--- config.mk ---
export PLATFORM = asap7
export DESIGN_NAME = cla_sum_stage_flat
export DESIGN_NICKNAME = d
export VERILOG_FILES = /design/src/rtl/cla_sum_stage_if.sv /design/src/rtl/cla_sum_stage.sv /design/src/flat_wrapper.sv
export SDC_FILE = /design/constraint.sdc
export NUM_CORES = 1
export LEC_CHECK = 0
export BUFFER_PORTS_ARGS = -buffer_cell BUFx2_ASAP7_75t_R
export CAP_MARGIN = 10
export CORE_MARGIN = 1
export CORE_UTILIZATION = 45
export CORNER = BC
export DETAILED_ROUTE_END_ITERATION = 12
export PLACE_DENSITY = 0.75
export REMOVE_ABC_BUFFERS = 1
export SLEW_MARGIN = 10
export SYNTH_ARGS = -nofsm -noshare
export SYNTH_HDL_FRONTEND = slang
export SYNTH_SLANG_ARGS = --single-unit
--- constraint.sdc ---
# times in ps, capacitances in fF
create_clock -name clk -period 495 [get_ports clk]
set_input_delay 74.25 -clock clk [delete_from_list [all_inputs] [get_ports clk]]
set_output_delay 74.25 -clock clk [all_outputs]
set_load 5 [all_outputs]
--- src/rtl/cla_sum_stage_if.sv ---
// Bundle of the issue-side and result-side signals of the lookahead-adder sum stage.
// The producer/consumer environment uses the master view; the sum stage uses the slave view.
interface cla_sum_stage_if #(
  parameter int WIDTH = 16
);
  logic             issue_valid;
  logic             issue_ok;
  logic [WIDTH-1:0] half_sum;
  logic [WIDTH-1:0] carry;
  logic             carry_top;
  logic             sum_valid;
  logic             sum_ready;
  logic [WIDTH-1:0] sum;
  logic             sum_cout;
  logic             overflow_err;

  modport master (
    output issue_valid, half_sum, carry, carry_top, sum_ready,
    input  issue_ok, sum_valid, sum, sum_cout, overflow_err
  );

  modport slave (
    input  issue_valid, half_sum, carry, carry_top, sum_ready,
    output issue_ok, sum_valid, sum, sum_cout, overflow_err
  );
endinterface

--- src/rtl/cla_sum_stage.sv ---
// Final stage of the pipelined 16-bit lookahead adder. Half-sums are delayed LAT
// cycles so they meet the registered carries, combined into sum = p ^ c, and queued
// in a small FIFO. Upstream issue is credit-gated by in-flight plus queued results.
module cla_sum_stage #(
  parameter int WIDTH = 16,
  parameter int LAT   = 2,
  parameter int DEPTH = 4
) (
  input  logic           clk,
  input  logic           rst_n,
  cla_sum_stage_if.slave bus
);

  localparam int PW = $clog2(DEPTH);
  localparam int CW = $clog2(DEPTH + 1);
  localparam int IW = $clog2(LAT + 1);
  localparam int OW = $clog2(DEPTH + LAT + 1);

  // FIFO entry layout: {sum, carry-out}
  typedef logic [WIDTH:0] entry_t;

  logic [LAT-1:0]   dl_vld_q, dl_vld_d;
  logic [WIDTH-1:0] dl_hs_q [LAT];
  logic [WIDTH-1:0] dl_hs_d [LAT];
  entry_t           mem_q [DEPTH];
  entry_t           mem_d [DEPTH];
  logic [PW-1:0]    wr_ptr_q, wr_ptr_d;
  logic [PW-1:0]    rd_ptr_q, rd_ptr_d;
  logic [CW-1:0]    count_q, count_d;
  logic             ovf_q, ovf_d;

  logic             tap_vld_s;
  logic [WIDTH-1:0] tap_hs_s;
  logic             empty_s;
  logic             full_s;
  logic             pop_s;
  logic             push_s;
  logic             drop_s;
  logic [IW-1:0]    inflight_s;
  logic [OW-1:0]    occ_s;
  logic [PW-1:0]    rd_idx_s;

  assign tap_vld_s = dl_vld_q[LAT-1];
  assign tap_hs_s  = dl_hs_q[LAT-1];
  assign empty_s   = (count_q == {CW{1'b0}});
  assign full_s    = (count_q == CW'(DEPTH));
  assign pop_s     = !empty_s && bus.sum_ready;
  // A pop in the same cycle frees the head slot, so a full FIFO can still accept.
  assign push_s    = tap_vld_s && (!full_s || pop_s);
  assign drop_s    = tap_vld_s && full_s && !pop_s;

  // Delay-line shift: stage 0 samples the issue, each later stage copies its predecessor
  always_comb begin
    dl_vld_d[0] = bus.issue_valid;
    dl_hs_d[0]  = bus.half_sum;
    for (int i = 1; i < LAT; i++) begin
      dl_vld_d[i] = dl_vld_q[i-1];
      dl_hs_d[i]  = dl_hs_q[i-1];
    end
  end

  // Count valid delay-line stages for the credit check
  always_comb begin
    inflight_s = {IW{1'b0}};
    for (int i = 0; i < LAT; i++) begin
      inflight_s = inflight_s + IW'(dl_vld_q[i]);
    end
  end

  assign occ_s        = OW'(inflight_s) + OW'(count_q);
  assign bus.issue_ok = (occ_s < OW'(DEPTH));

  // FIFO next state: write at tap, read on handshake, sticky overflow on a dropped result
  always_comb begin
    mem_d    = mem_q;
    wr_ptr_d = wr_ptr_q;
    rd_ptr_d = rd_ptr_q;
    count_d  = count_q;
    ovf_d    = ovf_q;
    if (push_s) begin
      mem_d[wr_ptr_q] = {tap_hs_s ^ bus.carry, bus.carry_top};
      wr_ptr_d        = wr_ptr_q + PW'(1'b1);
    end else begin
      wr_ptr_d = wr_ptr_q;
    end
    if (pop_s) begin
      rd_ptr_d = rd_ptr_q + PW'(1'b1);
    end else begin
      rd_ptr_d = rd_ptr_q;
    end
    case ({push_s, pop_s})
      2'b10:   count_d = count_q + CW'(1'b1);
      2'b01:   count_d = count_q - CW'(1'b1);
      default: count_d = count_q;
    endcase
    if (drop_s) begin
      ovf_d = 1'b1;
    end else begin
      ovf_d = ovf_q;
    end
  end

  // When empty, the last popped entry sits just behind rd_ptr, which keeps the outputs steady
  always_comb begin
    if (empty_s) begin
      rd_idx_s = rd_ptr_q - PW'(1'b1);
    end else begin
      rd_idx_s = rd_ptr_q;
    end
  end

  assign bus.sum_valid    = !empty_s;
  assign bus.sum          = mem_q[rd_idx_s][WIDTH:1];
  assign bus.sum_cout     = mem_q[rd_idx_s][0];
  assign bus.overflow_err = ovf_q;

  // State registers; reset discards every in-flight and queued result
  always_ff @(posedge clk or negedge rst_n) begin
    if (!rst_n) begin
      dl_vld_q <= {LAT{1'b0}};
      for (int i = 0; i < LAT; i++) begin
        dl_hs_q[i] <= {WIDTH{1'b0}};
      end
      for (int i = 0; i < DEPTH; i++) begin
        mem_q[i] <= {(WIDTH+1){1'b0}};
      end
      wr_ptr_q <= {PW{1'b0}};
      rd_ptr_q <= {PW{1'b0}};
      count_q  <= {CW{1'b0}};
      ovf_q    <= 1'b0;
    end else begin
      dl_vld_q <= dl_vld_d;
      dl_hs_q  <= dl_hs_d;
      mem_q    <= mem_d;
      wr_ptr_q <= wr_ptr_d;
      rd_ptr_q <= rd_ptr_d;
      count_q  <= count_d;
      ovf_q    <= ovf_d;
    end
  end

endmodule
--- src/flat_wrapper.sv ---
// flat-port wrapper written by rule: the top's interface ports become plain ports
module cla_sum_stage_flat 
#(
  parameter int WIDTH = 16,
  parameter int LAT   = 2,
  parameter int DEPTH = 4
)
  (clk, rst_n, bus_issue_valid, bus_half_sum, bus_carry, bus_carry_top, bus_sum_ready, bus_issue_ok, bus_sum_valid, bus_sum, bus_sum_cout, bus_overflow_err);
  cla_sum_stage_if #(.WIDTH(WIDTH)) bus_i ();
  input  logic clk;
  input  logic rst_n;
  input wire logic [$bits(bus_i.issue_valid)-1:0] bus_issue_valid;
  input wire logic [$bits(bus_i.half_sum)-1:0] bus_half_sum;
  input wire logic [$bits(bus_i.carry)-1:0] bus_carry;
  input wire logic [$bits(bus_i.carry_top)-1:0] bus_carry_top;
  input wire logic [$bits(bus_i.sum_ready)-1:0] bus_sum_ready;
  output wire logic [$bits(bus_i.issue_ok)-1:0] bus_issue_ok;
  output wire logic [$bits(bus_i.sum_valid)-1:0] bus_sum_valid;
  output wire logic [$bits(bus_i.sum)-1:0] bus_sum;
  output wire logic [$bits(bus_i.sum_cout)-1:0] bus_sum_cout;
  output wire logic [$bits(bus_i.overflow_err)-1:0] bus_overflow_err;
  assign bus_i.issue_valid = bus_issue_valid;
  assign bus_i.half_sum = bus_half_sum;
  assign bus_i.carry = bus_carry;
  assign bus_i.carry_top = bus_carry_top;
  assign bus_i.sum_ready = bus_sum_ready;
  assign bus_issue_ok = bus_i.issue_ok;
  assign bus_sum_valid = bus_i.sum_valid;
  assign bus_sum = bus_i.sum;
  assign bus_sum_cout = bus_i.sum_cout;
  assign bus_overflow_err = bus_i.overflow_err;
  cla_sum_stage #(.WIDTH(WIDTH), .LAT(LAT), .DEPTH(DEPTH)) u_core (.clk(clk), .rst_n(rst_n), .bus(bus_i));
endmodule
# == Word-level counts from Yosys, hierarchy flattened ==
# Cells that the tools add are included.
# op_classes
mux,8
eq_ne,3
n_reduce_logical,11
n_addsub,7
n_lt_le_gt_ge,4
bitwise_logic,3
# op_table
operator,count
68-bit bitwise mux,1
17-bit two-way mux,3
17-bit binary-select mux with 2-bit select,1
17-bit demux with 2-bit select,1
16-bit bitwise XOR,1
"3-bit greater-or-equal comparator, second input constant",2
2-bit inverter with 3-bit output,2
3-bit case mux with 2 select lines,1
1-bit logical AND,5
"2-bit by 1-bit adder with 2-bit output, second input constant",2
2-bit by 3-bit adder with 3-bit output,1
"3-bit by 1-bit adder with 3-bit output, second input constant",1
"3-bit == test, second input constant",1
1-bit logical NOT,3
3-bit logical NOT,1
"3-bit by 1-bit < comparator with 1-bit output, second input constant",1
"3-bit < comparator, second input constant",1
"3-bit by 1-bit subtractor with 3-bit output, second input constant",1
1-bit by 1-bit adder with 2-bit output,1
"2-bit by 1-bit == test with 1-bit output, second input constant",1
"2-bit == test, second input constant",1
2-bit two-way mux,1
2-bit nonzero test,1
"2-bit by 1-bit subtractor with 2-bit output, second input constant",1
1-bit logical OR,1
# word_totals
word_cells,47
ff_bits,110

# == Longest topological paths before layout ==
# Gate-level depths: netlist of run 1.
# logic_depth
word_depth,7
ltp_mapped,7
ltp_nobuf,4

# == Worst setup path after synthesis of run 1 ==
# Ideal clock, no wire load.
# synth_timing
path_kind,register -> output
startpoint,register u_core.count_q[1]
endpoint,output port bus_sum[10]
arrival_ps,189.3
n_path_buf,2
required_time_ps,420.8
path_slack_ps,231.5
path_stages_with_launch,7
path_cell_list,DFFASRHQNx1 -> BUFx6f -> AND4x1 -> XOR2x2 -> BUFx6f -> NAND2x1 -> AO32x1
# synth_between
elab_chain_cells,6
# synth_lines
item,line_no,rtl
start: declaration,cla_sum_stage.sv:29,"logic [CW-1:0] count_q, count_d;"
start signal: assignment,cla_sum_stage.sv:129,count_q <= {CW{1'b0}};
start signal: assignment,cla_sum_stage.sv:137,count_q <= count_d;
3-bit logical NOT,cla_sum_stage.sv:45,assign empty_s = (count_q == {CW{1'b0}});
2-bit two-way mux,cla_sum_stage.sv:105,if (empty_s) begin
2-bit inverter with 3-bit output (not written as such),cla_sum_stage.sv:113,assign bus.sum = mem_q[rd_idx_s][WIDTH:1];
17-bit binary-select mux with 2-bit select,cla_sum_stage.sv:113,
17-bit two-way mux (not written as such) (2 in a row),cla_sum_stage.sv:113,
end: declaration,flat_wrapper.sv:19,output wire logic [$bits(bus_i.sum)-1:0] bus_sum;
# Every way passes these cells. The select of a mux whose other input is x is not followed.

# == Worst setup path after layout of run 1 ==
# layout_timing
startpoint,register u_core.rd_ptr_q[1]
endpoint,output port bus_sum[4]
# layout_between
elab_chain_cells,6
# layout_lines
item,line_no,rtl
start: declaration,cla_sum_stage.sv:28,"logic [PW-1:0] rd_ptr_q, rd_ptr_d;"
start signal: assignment,cla_sum_stage.sv:128,rd_ptr_q <= {PW{1'b0}};
start signal: assignment,cla_sum_stage.sv:136,rd_ptr_q <= rd_ptr_d;
2-bit by 1-bit subtractor with 2-bit output,cla_sum_stage.sv:106,rd_idx_s = rd_ptr_q - PW'(1'b1);
2-bit two-way mux (*),cla_sum_stage.sv:105,
2-bit inverter with 3-bit output (not written as such) (*),cla_sum_stage.sv:113,
17-bit binary-select mux with 2-bit select (*),cla_sum_stage.sv:113,
17-bit two-way mux (not written as such) (*) (2 in a row),cla_sum_stage.sv:113,
# Every way passes the cells marked *; elsewhere a longest branch is shown, timed or not. The select of a mux whose other input is x is not followed.

==> out/metrics.sh, run 1 <==
STATUS='complete, no violations'
INSERTION_DELAY_PS=50
REGTOREGSETUPSLACK_PS=156
POWER.IR.VDD_WORST_V=0.00516
DPL_WORST_SLACK_PS=172
DETAILEDROUTE.FIRSTITERATIONVIOLATIONS=104
WORST_SETUP_PATH_START_KIND='flip-flop'
CRIT_END='bus_sum[4]'
R2R-END='u_core.mem_q[51]'
CRITPATHLAUNCH='u_core.rd_ptr_q[1]'
TOP_LEVEL_PORTS=57
INITIAL_UTILIZATION_PCT=46.2
POWERDENSITY_nW_PER_UM2=19100
CRITPATHBUFINV=1
FINCLKSKEW_PS=3.55
DIE_WIDTH_UM=15.0
CTS-BUFFERS-INSERTED=9
CLOCK_PATH_BUFFERS=2
MIN-DELAY-PATH-CLASS='primary input to flip-flop'
YOSYSUNIQUECELLTYPES=26
STD_CELL_ROWS=47
SEQUENTIALPOWERSHARE_PCT=36.1
WORSTPATHREQUIRED_PS=421
GRT_PASS1_VIAS=4469
CTS_RESIZED=0
SYN_INST=474
DETAILEDPLACEMENTHPWL_UM=895
TIMING.CRITICAL_PATH.FANOUT_MAX=28
DRIVE_ABOVE_1_SHARE_PCT=19.6
MAX_STAGE_DELAY_PS=101
PLACE_CONGESTION=0.514
YS_SEQ_ELEMENTS=110
LAYOUT_MIN_CYCLE_TIME_PS=385
TRITONCTS='done'
FINALCOREUTILIZATION_PCT=53.0
CLKTRANSATPATHREGS_PS=24
FINAL.FILL_COUNT=863
AVGSYNTHCELLAREA_UM2=0.160
STATIC-LEAKAGE-POWER_uW=0.0384
SETUP_TNS_PS=0
HOLDBUFCOUNTCTS=0
SYNTH.YOSYS.WARNINGS=1
CRIT_PATH_CELL_TRACE='XOR2x2 -> NAND2x1 -> AO32x1 -> BUFx2'
NETLIST_AREA_UM2=75.7
POSTPLACECELLAREA_UM2=85.3
SWITCH_SHARE_PCT=45.5
DIE_AREA_UM2=224
MULTI_INPUT_COMB_AREA_UM2=29.3
CORE_AREA_UM2=164
AREA_GROWTH_SYN_TO_LAYOUT_PCT=14.6
YS_DOMINANT_REG_CELL='DFFASRHQNx1_ASAP7_75t_R'
FINALWORSTSETUPSLACK_PS=110
CTSHTREEMAXLEVEL=3
RSZ0062_AT_GRT='false'
CP.ARRIVAL_PS=311
CRIT_PATH_END_KIND='primary output'
CLKSINKCOUNT=110
PERIOD_SHARE_PCT=77.9
CRITICAL_PATH_CELL_COUNT=4
GRT.TOTAL_USAGE_PCT=7.54
DETAILROUTE.VIA_COUNT=4753
ASYNCSETRESETFLOPFRACSYNTH_PCT=100
GRT_PASS1_WL_UM=2200
CRIT_FAMILY='flip-flops'
NET_TOTAL_IN_THE_FINAL_LAYOUT=664
FINALINSTANCEAREA_UM2=86.8
COMB_POWER_SHARE_PCT=53.7
TIMING.SETUP.CRITICAL_PATH_CLASS='flip-flop to primary output'
P_SWITCHING_uW=754
MAX-CAP-VIOLATIONS=0
WORST_R2R_STARTPOINT='u_core.dl_vld_q[1]'
SLEW_MARGIN_REL_PCT=19.5
DRT-PASS1-ITER-COUNT=4
FINAL_SETUP_VIOLATING_ENDPOINTS=0
NETLIST_TOP_CELLS_AREA='DFFASRHQNx1_ASAP7_75t_R (55%), AOI21x1_ASAP7_75t_R (8.3%), NAND2x1_ASAP7_75t_R (6.6%), AND3x1_ASAP7_75t_R (6.1%), XOR2x2_ASAP7_75t_R (4.0%)'
SEQCELLAREA_UM2=41.7
POST-LAYOUT-TOTAL-POWER_uW=1660
TIMING.FINAL.HOLD_VIOLATIONS=0
WIRELENGTH_UM=1340
POWER_REPORT.INTERNAL_TOTAL_uW=905
TIMING_MAX_TRANSITION_VIOLATIONS_FINAL=0
DETAIL_ROUTE.DRC_VIOLATIONS=0
DIE_HEIGHT_UM=15.0
TIMING.FMAX_MHz=2590
REG2REGPATHDEPTH=4
N_ANTENNA_CELL=0
CP_SLOWEST_CELL='DFFASRHQNx1_ASAP7_75t_R'
YOSYSTOPAREACELL='DFFASRHQNx1_ASAP7_75t_R'
POST_DRT_VIA_CELL_RATIO=6.55
IO_BUFFER_COUNT=56
GRT_START_MAX_NET_PINS=68
TIGHTESTPINTRANSITION_PS=258
GRT-OVFL-TOTAL=0
POSTCTSSETUPBUFFERS=0
WL_PER_CELL_UM=1.85
CLOCK_POWER_SHARE_PCT=10.2
ANT_NETS=0
YOSYS.AREA.TOP_TYPE_SHARE_PCT=55.1
SYNTH.YOSYS.SEQ_AREA_SHARE_PCT=55.1
CTSROOTBUFFERMASTER='BUFx4_ASAP7_75t_R'
==> final cells by class <==
class | instances | area share [%]
Tap cell | 94 | 3.16
Multi-Input combinational cell | 283 | 33.7
Timing Repair Buffer | 59 | 5.07
Inverter | 54 | 2.72
Tie cell | 110 | 5.54
Clock buffer | 9 | 1.06
Clock inverter | 7 | 0.688
Sequential cell | 110 | 48.0
==> worst min path at each step <==
| stage | from | to | slack (ps) | depth (start not counted) |
|---|---|---|---|---|
| final | bus_half_sum[7] | u_core.dl_hs_d[7] | 20 | 1 |
| after global routing | bus_half_sum[7] | u_core.dl_hs_d[7] | 15 | 1 |
| after CTS | bus_half_sum[7] | u_core.dl_hs_d[7] | 18 | 1 |
| after detailed placement | u_core.dl_hs_d[0] | u_core.tap_hs_s[0] | 31 | 1 |
| after global placement | u_core.dl_hs_d[0] | u_core.tap_hs_s[0] | 31 | 1 |
| after floorplan | u_core.dl_hs_d[0] | u_core.tap_hs_s[0] | 31 | 1 |
==> cells in the final DEF, fill, tap and decap left out, drive strengths merged, types with 2 or more instances in the layout <==
master / instances
AND2: 7
AND3: 53
AO21: 27
AO32: 17
AOI21: 54
BUF: 68
DFFASRHQN: 110
INV: 61
NAND2: 57
NOR2: 19
OA21: 15
OR3: 2
TIEHI: 110
XNOR2: 4
XOR2: 19
==> logic make-up (layout without fill, tap and decap cells) <==
| group | Yosys count | count (layout) | share of synthesized area, % |
|---|---|---|---|
| simple gates | 140 | 140 | 16.2 |
| compound gates | 119 | 119 | 17.4 |
| flops | 110 | 110 | 55.1 |
| buf+inv | 80 | 129 | 6.22 |
| xor+xnor | 23 | 23 | 4.87 |
| fa+ha+maj | 1 | 1 | 0.173 |
| other cells | 1 | 110 | 0.0577 |
==> metrics by stage <==
stage	hold slack [ps]	instances
2_1_floorplan	30.8	557
3_3_place_gp	30.9	710
3_5_place_dp	31.3	710
4_1_cts	17.9	726
5_1_grt	15.1	726
6_report	19.7	726
==> flip-flops by register name (all words and copies together), names as in the netlist <==
name and count:
u_core.dl_hs_d 16, u_core.wr_ptr_q 2, u_core.mem_q 68, u_core.count_q 3
u_core.tap_hs_s 16, u_core.dl_vld_q 2, u_core.bus.overflow_err 1, u_core.rd_ptr_q 2
==> power by group through the flow <==
| stage | Clock [uW] | Sequential [uW] | Combinational [uW] |
|---|---|---|---|
| global placement | 0 | 606 | 889 |
| detailed placement | 0 | 609 | 896 |
| floorplan | 0 | 595 | 699 |
| finish | 169 | 598 | 892 |
| global route | 181 | 607 | 931 |
| CTS | 172 | 599 | 899 |
==> synth_stat cells (all sizes together) (2+ instances only) <==
library cell	number
INV	54
NAND2	57
AOI21	54
OR3	2
XNOR2	4
OA21	15
AO21	27
XOR2	19
BUF	26
DFFASRHQN	110
NOR2	19
AND3	53
AND2	7
AO32	17
==> routing by layer <==
metal | up-vias | wire [um] | GRT usage [%]
M7 | - | 0 | 0
M6 | 0 | 0 | 0
M5 | 0 | 43 | 2.54
M4 | 43 | 123 | 1.85
M3 | 298 | 683 | 15.2
M2 | 2652 | 492 | 17.3
M1 | 1760 | - | -
Power figures use the tool's default switching activity.
==> run 2, diff against run 1 <==
- clock period: 495 -> 360 ps (I/O delays scaled with it)
==> run 2 against run 1 <==
Non-clock buffer count rose by 17; final cell count up 2.1%; worst setup slack got worse by 92 ps; critical path depth rose by 1; clock-buffer cell count grew 4; register-to-register slack lost 43 ps; largest cell class unchanged; wire length grew 2.1%; clock power increased by 37%; core utilization up 0.74 points.
==> out/metrics.sh, run 2 (synthesis gave the netlist of run 1 again) <==
CTSROOTBUFFERMASTER='BUFx4_ASAP7_75t_R'  # unchanged
MIN-DELAY-PATH-CLASS='primary input to flip-flop'  # unchanged
CP.ARRIVAL_PS=288  # was 311 ps
STATUS='complete, no violations'  # unchanged
PLACE_CONGESTION=0.518  # was 0.514
FINALCOREUTILIZATION_PCT=53.8  # was 53.0%
SLEW_MARGIN_REL_PCT=41.8  # was 19.5%
RSZ0062_AT_GRT='false'  # unchanged
POWER.IR.VDD_WORST_V=0.0105  # was 0.00516 V
WL_PER_CELL_UM=1.85  # about the same
GRT.TOTAL_USAGE_PCT=7.77  # was 7.54%
LARGEST_REGISTER_FF_COUNT=68  # unchanged
WIRELENGTH_UM=1370  # was 1340 um
TIMING.CRITICAL_PATH.FANOUT_MAX=28  # unchanged
GRT_START_MAX_NET_PINS=83  # was 68
POST_DRT_VIA_CELL_RATIO=6.55  # about the same
DIE_AREA_UM2=224  # unchanged
FINAL-INSTANCE-COUNT-EXCL-FILL=741  # was 726
POWERDENSITY_nW_PER_UM2=26100  # was 19100 nW/um2
DETAILEDROUTE.FIRSTITERATIONVIOLATIONS=99  # was 104
GRT_PASS1_VIAS=4637  # was 4469
N_ANTENNA_CELL=0  # unchanged
SETUP_TNS_PS=0  # unchanged
GRT-OVFL-TOTAL=0  # unchanged
LAYOUT_COMMON_CELLS='DFFASRHQNx1_ASAP7_75t_R (110), TIEHIx1_ASAP7_75t_R (110), BUFx2_ASAP7_75t_R (75)'  # was DFFASRHQNx1_ASAP7_75t_R (110), TIEHIx1_ASAP7_75t_R (110), NAND2x1_ASAP7_75t_R (57)
TIMING.FMAX_MHz=2920
MAX-CAP-VIOLATIONS=0  # unchanged
FINAL_SETUP_VIOLATING_ENDPOINTS=0  # unchanged
STD_CELL_ROWS=47  # unchanged
POST-PLACE-CELLS=710  # unchanged
DETAIL_ROUTE.DRC_VIOLATIONS=0  # unchanged
MAX_FLOP_REGISTER='u_core.mem_q'  # unchanged
POST-LAYOUT-TOTAL-POWER_uW=2290  # was 1660 uW
FINCLKSKEW_PS=3.23  # was 3.55 ps
CTS-BUFFERS-INSERTED=9  # unchanged
REGTOREGSETUPSLACK_PS=113  # was 156 ps
ANT_NETS=0  # unchanged
TIGHTESTPINTRANSITION_PS=186  # was 258 ps
DETAILEDPLACEMENTHPWL_UM=896  # was 895 um
INSERTION_DELAY_PS=49  # was 50 ps
CORE_AREA_UM2=164  # unchanged
TIMING.FINAL.HOLD_VIOLATIONS=0  # unchanged
REG2REGPATHDEPTH=4  # unchanged
PERIOD_SHARE_PCT=95.0
CLOCK_PATH_BUFFERS=2  # unchanged
GRT_PASS1_WL_UM=2270  # was 2200 um
TIMING.SETUP.CRITICAL_PATH_CLASS='flip-flop to primary output'  # unchanged
NET_TOTAL_IN_THE_FINAL_LAYOUT=681  # was 664
DRIVE_ABOVE_1_SHARE_PCT=21.5  # was 19.6%
DRT-PASS1-ITER-COUNT=4  # unchanged
LAYOUT_MIN_CYCLE_TIME_PS=342
HOLD_PATH.STARTPOINT='bus_half_sum[9]'  # was bus_half_sum[7]
DIE_HEIGHT_UM=15.0  # unchanged
CLKTRANSATPATHREGS_PS=21  # was 24 ps
HOLD_PATH_DEPTH=2  # was 1
CRIT_PATH_END_KIND='primary output'  # unchanged
CLKSINKCOUNT=110  # unchanged
WORST_SETUP_PATH_START_KIND='flip-flop'  # unchanged
R2R-END='u_core.mem_q[34]'  # was u_core.mem_q[51]
AREA_GROWTH_SYN_TO_LAYOUT_PCT=16.2  # was 14.6%
TOP_LEVEL_PORTS=57  # unchanged
TRITONCTS='done'  # unchanged
DETAILROUTE.VIA_COUNT=4855  # was 4753
STATIC-LEAKAGE-POWER_uW=0.0390  # was 0.0384 uW
TIMING_MAX_TRANSITION_VIOLATIONS_FINAL=0  # unchanged
IO_BUFFER_COUNT=56  # unchanged
WORSTPATHREQUIRED_PS=306  # was 421 ps
CTSHTREEMAXLEVEL=3  # unchanged
HOLDPATHEND='u_core.dl_hs_d[9]'  # was u_core.dl_hs_d[7]
INITIAL_UTILIZATION_PCT=46.2  # unchanged
DIE_WIDTH_UM=15.0  # unchanged
WORST_R2R_STARTPOINT='u_core.dl_vld_q[1]'  # unchanged
==> run 2: metal layers <==
metal  track usage [%]  routed length, um  vias up
M1                   -                  -     1792
M2                17.6                490     2716
M3                16.0                708      304
M4                1.82                128       43
M5                2.51                 44        0
M6                   0                  0        0
M7                   0                  0        -
==> run 2: area by class of cell <==
type	instances	area [um2]
clock inverters	1	0.0729
clock buffers	13	1.41
flip-flops and latches	110	41.7
tie cells	110	4.81
multi-input cells	283	29.3
fillers	794	75.7
well taps	94	2.74
repair buffers	76	5.64
inverters	54	2.36
==> run 2: timing repair <==
action | in CTS | in global routing
hold buffers | 7 | 10
endpoints found under the setup margin | 0 | 0
setup buffers | 0 | 0
gates resized for setup | 0 | 0
hold endpoints to repair | 7 | 10
==> run 2: worst max-delay path by stage <==
stage | start | cells past startpoint | slack (ps) | end
final | u_core.count_q[1] | 5 | 18 | bus_sum[4]
after global routing | u_core.count_q[1] | 5 | 9 | bus_sum[4]
after CTS | u_core.count_q[1] | 5 | 19 | bus_sum[4]
after detailed placement | u_core.count_q[1] | 5 | 76 | bus_sum[4]
after global placement | u_core.count_q[1] | 5 | 79 | bus_sum[10]
after floorplan | u_core.dl_vld_q[1] | 4 | 81 | u_core.mem_q[17]
==> run 2: worst max-delay path: stages, from the launching register on <==
cell                     delay (ps)
DFFASRHQNx1_ASAP7_75t_R          67
AND4x1_ASAP7_75t_R               31
XOR2x2_ASAP7_75t_R               72
NAND2x1_ASAP7_75t_R              11
AO32x1_ASAP7_75t_R               26
BUFx2_ASAP7_75t_R                20
==> run 2: where the power goes <==
group	switching, uW	internal, uW
Sequential	144	664
Combinational	743	512
Clock	139	93.6
Total	1030	1270
==> run 2: through the flow <==
stage	instance area (um2)	worst slack (ps)	hold slack [ps]
3_3_place_gp	85.3	78.9	30.9
4_1_cts	87.3	19.3	0.0134
5_1_grt	88.0	8.53	10.0
2_1_floorplan	78.2	81.0	30.8
6_report	88.0	18.0	12.8
3_5_place_dp	85.3	75.6	31.2
==> run 3, diff against run 2 <==
- PLACE_DENSITY: 0.75 -> 0.61
==> run 3 against run 2 <==
Critical path depth stayed put; largest cell class unchanged; via count is 0.41% higher; combinational power hardly changed; critical path type unchanged; largest power group unchanged; maximum frequency is 0.89% lower; first-iteration DRC count is 19% higher; critical endpoint is now bus_sum[7]; hold slack worse by 2.0 ps.
==> out/metrics.sh, run 3 (synthesis gave the netlist of run 1 again) <==
STATUS='complete, no violations'  # unchanged
TIMING.SETUP.CRITICAL_PATH_CLASS='flip-flop to primary output'  # unchanged
CLOCK_PATH_BUFFERS=2  # unchanged
DETAILEDPLACEMENTHPWL_UM=940  # was 896 um
PLACE_CONGESTION=0.509  # was 0.518
STD_CELL_ROWS=47  # unchanged
GRT.TOTAL_USAGE_PCT=8.03  # was 7.77%
GRT_START_MAX_NET_PINS=50  # was 83
DETAILROUTE.VIA_COUNT=4875  # was 4855
N_ANTENNA_CELL=0  # unchanged
MAX-CAP-VIOLATIONS=0  # unchanged
DIE_AREA_UM2=224  # unchanged
PERIOD_SHARE_PCT=95.9  # was 95.0%
HOLD_PATH.STARTPOINT='bus_half_sum[12]'  # was bus_half_sum[9]
GRT-OVFL-TOTAL=0  # unchanged
DIE_HEIGHT_UM=15.0  # unchanged
WIRELENGTH_UM=1420  # was 1370 um
GRT_PASS1_WL_UM=2320  # was 2270 um
CRIT_PATH_END_KIND='primary output'  # unchanged
FINALWORSTSETUPSLACK_PS=14.9  # was 18.0 ps
DPL_WORST_SLACK_PS=74.6  # was 75.6 ps
TIMING_MAX_TRANSITION_VIOLATIONS_FINAL=0  # unchanged
LAYOUT_COMMON_CELLS='DFFASRHQNx1_ASAP7_75t_R (110), TIEHIx1_ASAP7_75t_R (110), BUFx2_ASAP7_75t_R (73)'  # was DFFASRHQNx1_ASAP7_75t_R (110), TIEHIx1_ASAP7_75t_R (110), BUFx2_ASAP7_75t_R (75)
CTSROOTBUFFERMASTER='BUFx4_ASAP7_75t_R'  # unchanged
WORSTPATHREQUIRED_PS=306  # about the same
SLEW_MARGIN_REL_PCT=42.3  # was 41.8%
FINALCOREUTILIZATION_PCT=54.0  # was 53.8%
CRIT_PATH_CELL_TRACE='AND4x1 -> XOR2x2 -> NAND2x1 -> AO32x1 -> BUFx2'  # unchanged
R2R-END='u_core.wr_ptr_q[1]'  # was u_core.mem_q[34]
RSZ0062_AT_GRT='false'  # unchanged
TIGHTESTPINTRANSITION_PS=185  # was 186 ps
REGTOREGSETUPSLACK_PS=110  # was 113 ps
LAYOUT_MIN_CYCLE_TIME_PS=345  # was 342 ps
SETUP_TNS_PS=0  # unchanged
NET_TOTAL_IN_THE_FINAL_LAYOUT=685  # was 681
LARGEST_REGISTER_FF_COUNT=68  # unchanged
INSERTION_DELAY_PS=51  # was 49 ps
CRITPATHLAUNCH='u_core.count_q[0]'  # was u_core.count_q[1]
POST_DRT_VIA_CELL_RATIO=6.54  # was 6.55
ANT_NETS=0  # unchanged
MAX_STAGE_DELAY_PS=70  # was 72 ps
REG2REGPATHDEPTH=5  # was 4
CLKTRANSATPATHREGS_PS=24  # was 21 ps
FINCLKSKEW_PS=4.20  # was 3.23 ps
TIMING.FINAL.HOLD_VIOLATIONS=0  # unchanged
POWERDENSITY_nW_PER_UM2=26100  # about the same
HOLDPATHEND='u_core.dl_hs_d[12]'  # was u_core.dl_hs_d[9]
IO_BUFFER_COUNT=56  # unchanged
DIE_WIDTH_UM=15.0  # unchanged
CTS-BUFFERS-INSERTED=9  # unchanged
DETAILEDROUTE.FIRSTITERATIONVIOLATIONS=118  # was 99
FINAL.FILL_COUNT=866  # was 794
TOP_LEVEL_PORTS=57  # unchanged
DRIVE_ABOVE_1_SHARE_PCT=22.0  # was 21.5%
AREA_GROWTH_SYN_TO_LAYOUT_PCT=16.8  # was 16.2%
POST-PLACE-CELLS=714  # was 710
CORE_AREA_UM2=164  # unchanged
FINAL-INSTANCE-COUNT-EXCL-FILL=745  # was 741
WORST_SETUP_PATH_START_KIND='flip-flop'  # unchanged
INITIAL_UTILIZATION_PCT=46.2  # unchanged
GRT_PASS1_VIAS=4688  # was 4637
POSTCTSSETUPBUFFERS=0  # unchanged
CTSHTREEMAXLEVEL=3  # unchanged
TRITONCTS='done'  # unchanged
CP.ARRIVAL_PS=291  # was 288 ps
WL_PER_CELL_UM=1.90  # was 1.85 um
FINAL_SETUP_VIOLATING_ENDPOINTS=0  # unchanged
CP_SLOWEST_CELL='XOR2x2_ASAP7_75t_R'  # unchanged
MAX_FLOP_REGISTER='u_core.mem_q'  # unchanged
DETAIL_ROUTE.DRC_VIOLATIONS=0  # unchanged
WORST_R2R_STARTPOINT='u_core.dl_vld_q[1]'  # unchanged
HOLD_PATH_DEPTH=2  # unchanged
MIN-DELAY-PATH-CLASS='primary input to flip-flop'  # unchanged
STATIC-LEAKAGE-POWER_uW=0.0396  # was 0.0390 uW
TIMING.CRITICAL_PATH.FANOUT_MAX=28  # unchanged
HOLDWS_PS=10.9  # was 12.8 ps
CLKSINKCOUNT=110  # unchanged
DRT-PASS1-ITER-COUNT=4  # unchanged
POWER.IR.VDD_WORST_V=0.00755  # was 0.0105 V
TIMING.FMAX_MHz=2900  # was 2920 MHz
[run 3: cell types whose count changed in the layout (fill, tap and decap cells not counted), sizes merged]
cell / before / now
BUF: 89 / 91
INV: 55 / 57
[run 3: metal layers]
layer  vias to the layer above  global-route usage [%]  wire length (um)
M2                        2796                    18.6               544
M6                           0                       0                 0
M5                           0                    2.51                43
M4                          42                    1.92               108
M1                        1800                       -                 -
M7                           -                       0                 0
M3                         237                    16.3               722
[run 3: worst max-delay path by stage]
stage | end | slack, ps
floorplan | u_core.mem_q[17] | 81
global placement | bus_sum[2] | 79
detailed placement | bus_sum[7] | 75
CTS | bus_sum[7] | 17
global route | bus_sum[7] | 6
finish | bus_sum[7] | 15
[run 3: stage by stage]
step	power, uW	instance area, um2
2_1_floorplan	1780	78.2
3_3_place_gp	2070	85.7
3_5_place_dp	2080	85.7
4_1_cts	2320	88.5
5_1_grt	2390	88.5
6_report	2300	88.5
[run 3: critical path, delay by kind of cell (launching register included)]
family / cells / cell delay [ps]
AOI/OAI and AO/OA: 1 / 26
xor gates and xnor gates: 1 / 70
buffers and inverters: 1 / 20
DFF: 1 / 66
and+or+nand+nor: 2 / 44
[run 3: timing repair]
action	4_1_cts	5_1_grt
hold buffers	17	0
resized for setup	0	0
endpoints found under the hold margin	17	0
[run 3: report_power, final]
group	switching, uW	total, uW	leakage, uW	internal [uW]
logic	732	1250	0.0251	514
clock network	147	244	0.00123	96.2
registers	151	814	0.0133	663
[run 3: layout make-up]
| class | instances | area, um2 | share of cell area (%) |
|---|---|---|---|
| Sequential cell | 110 | 41.7 | 47.1 |
| Multi-Input combinational cell | 283 | 29.3 | 33.1 |
| Timing Repair Buffer | 80 | 5.99 | 6.77 |
| Tie cell | 110 | 4.81 | 5.44 |
| Tap cell | 94 | 2.74 | 3.10 |
| Inverter | 54 | 2.36 | 2.67 |
| Clock buffer | 11 | 1.33 | 1.50 |
| Clock inverter | 3 | 0.233 | 0.264 |
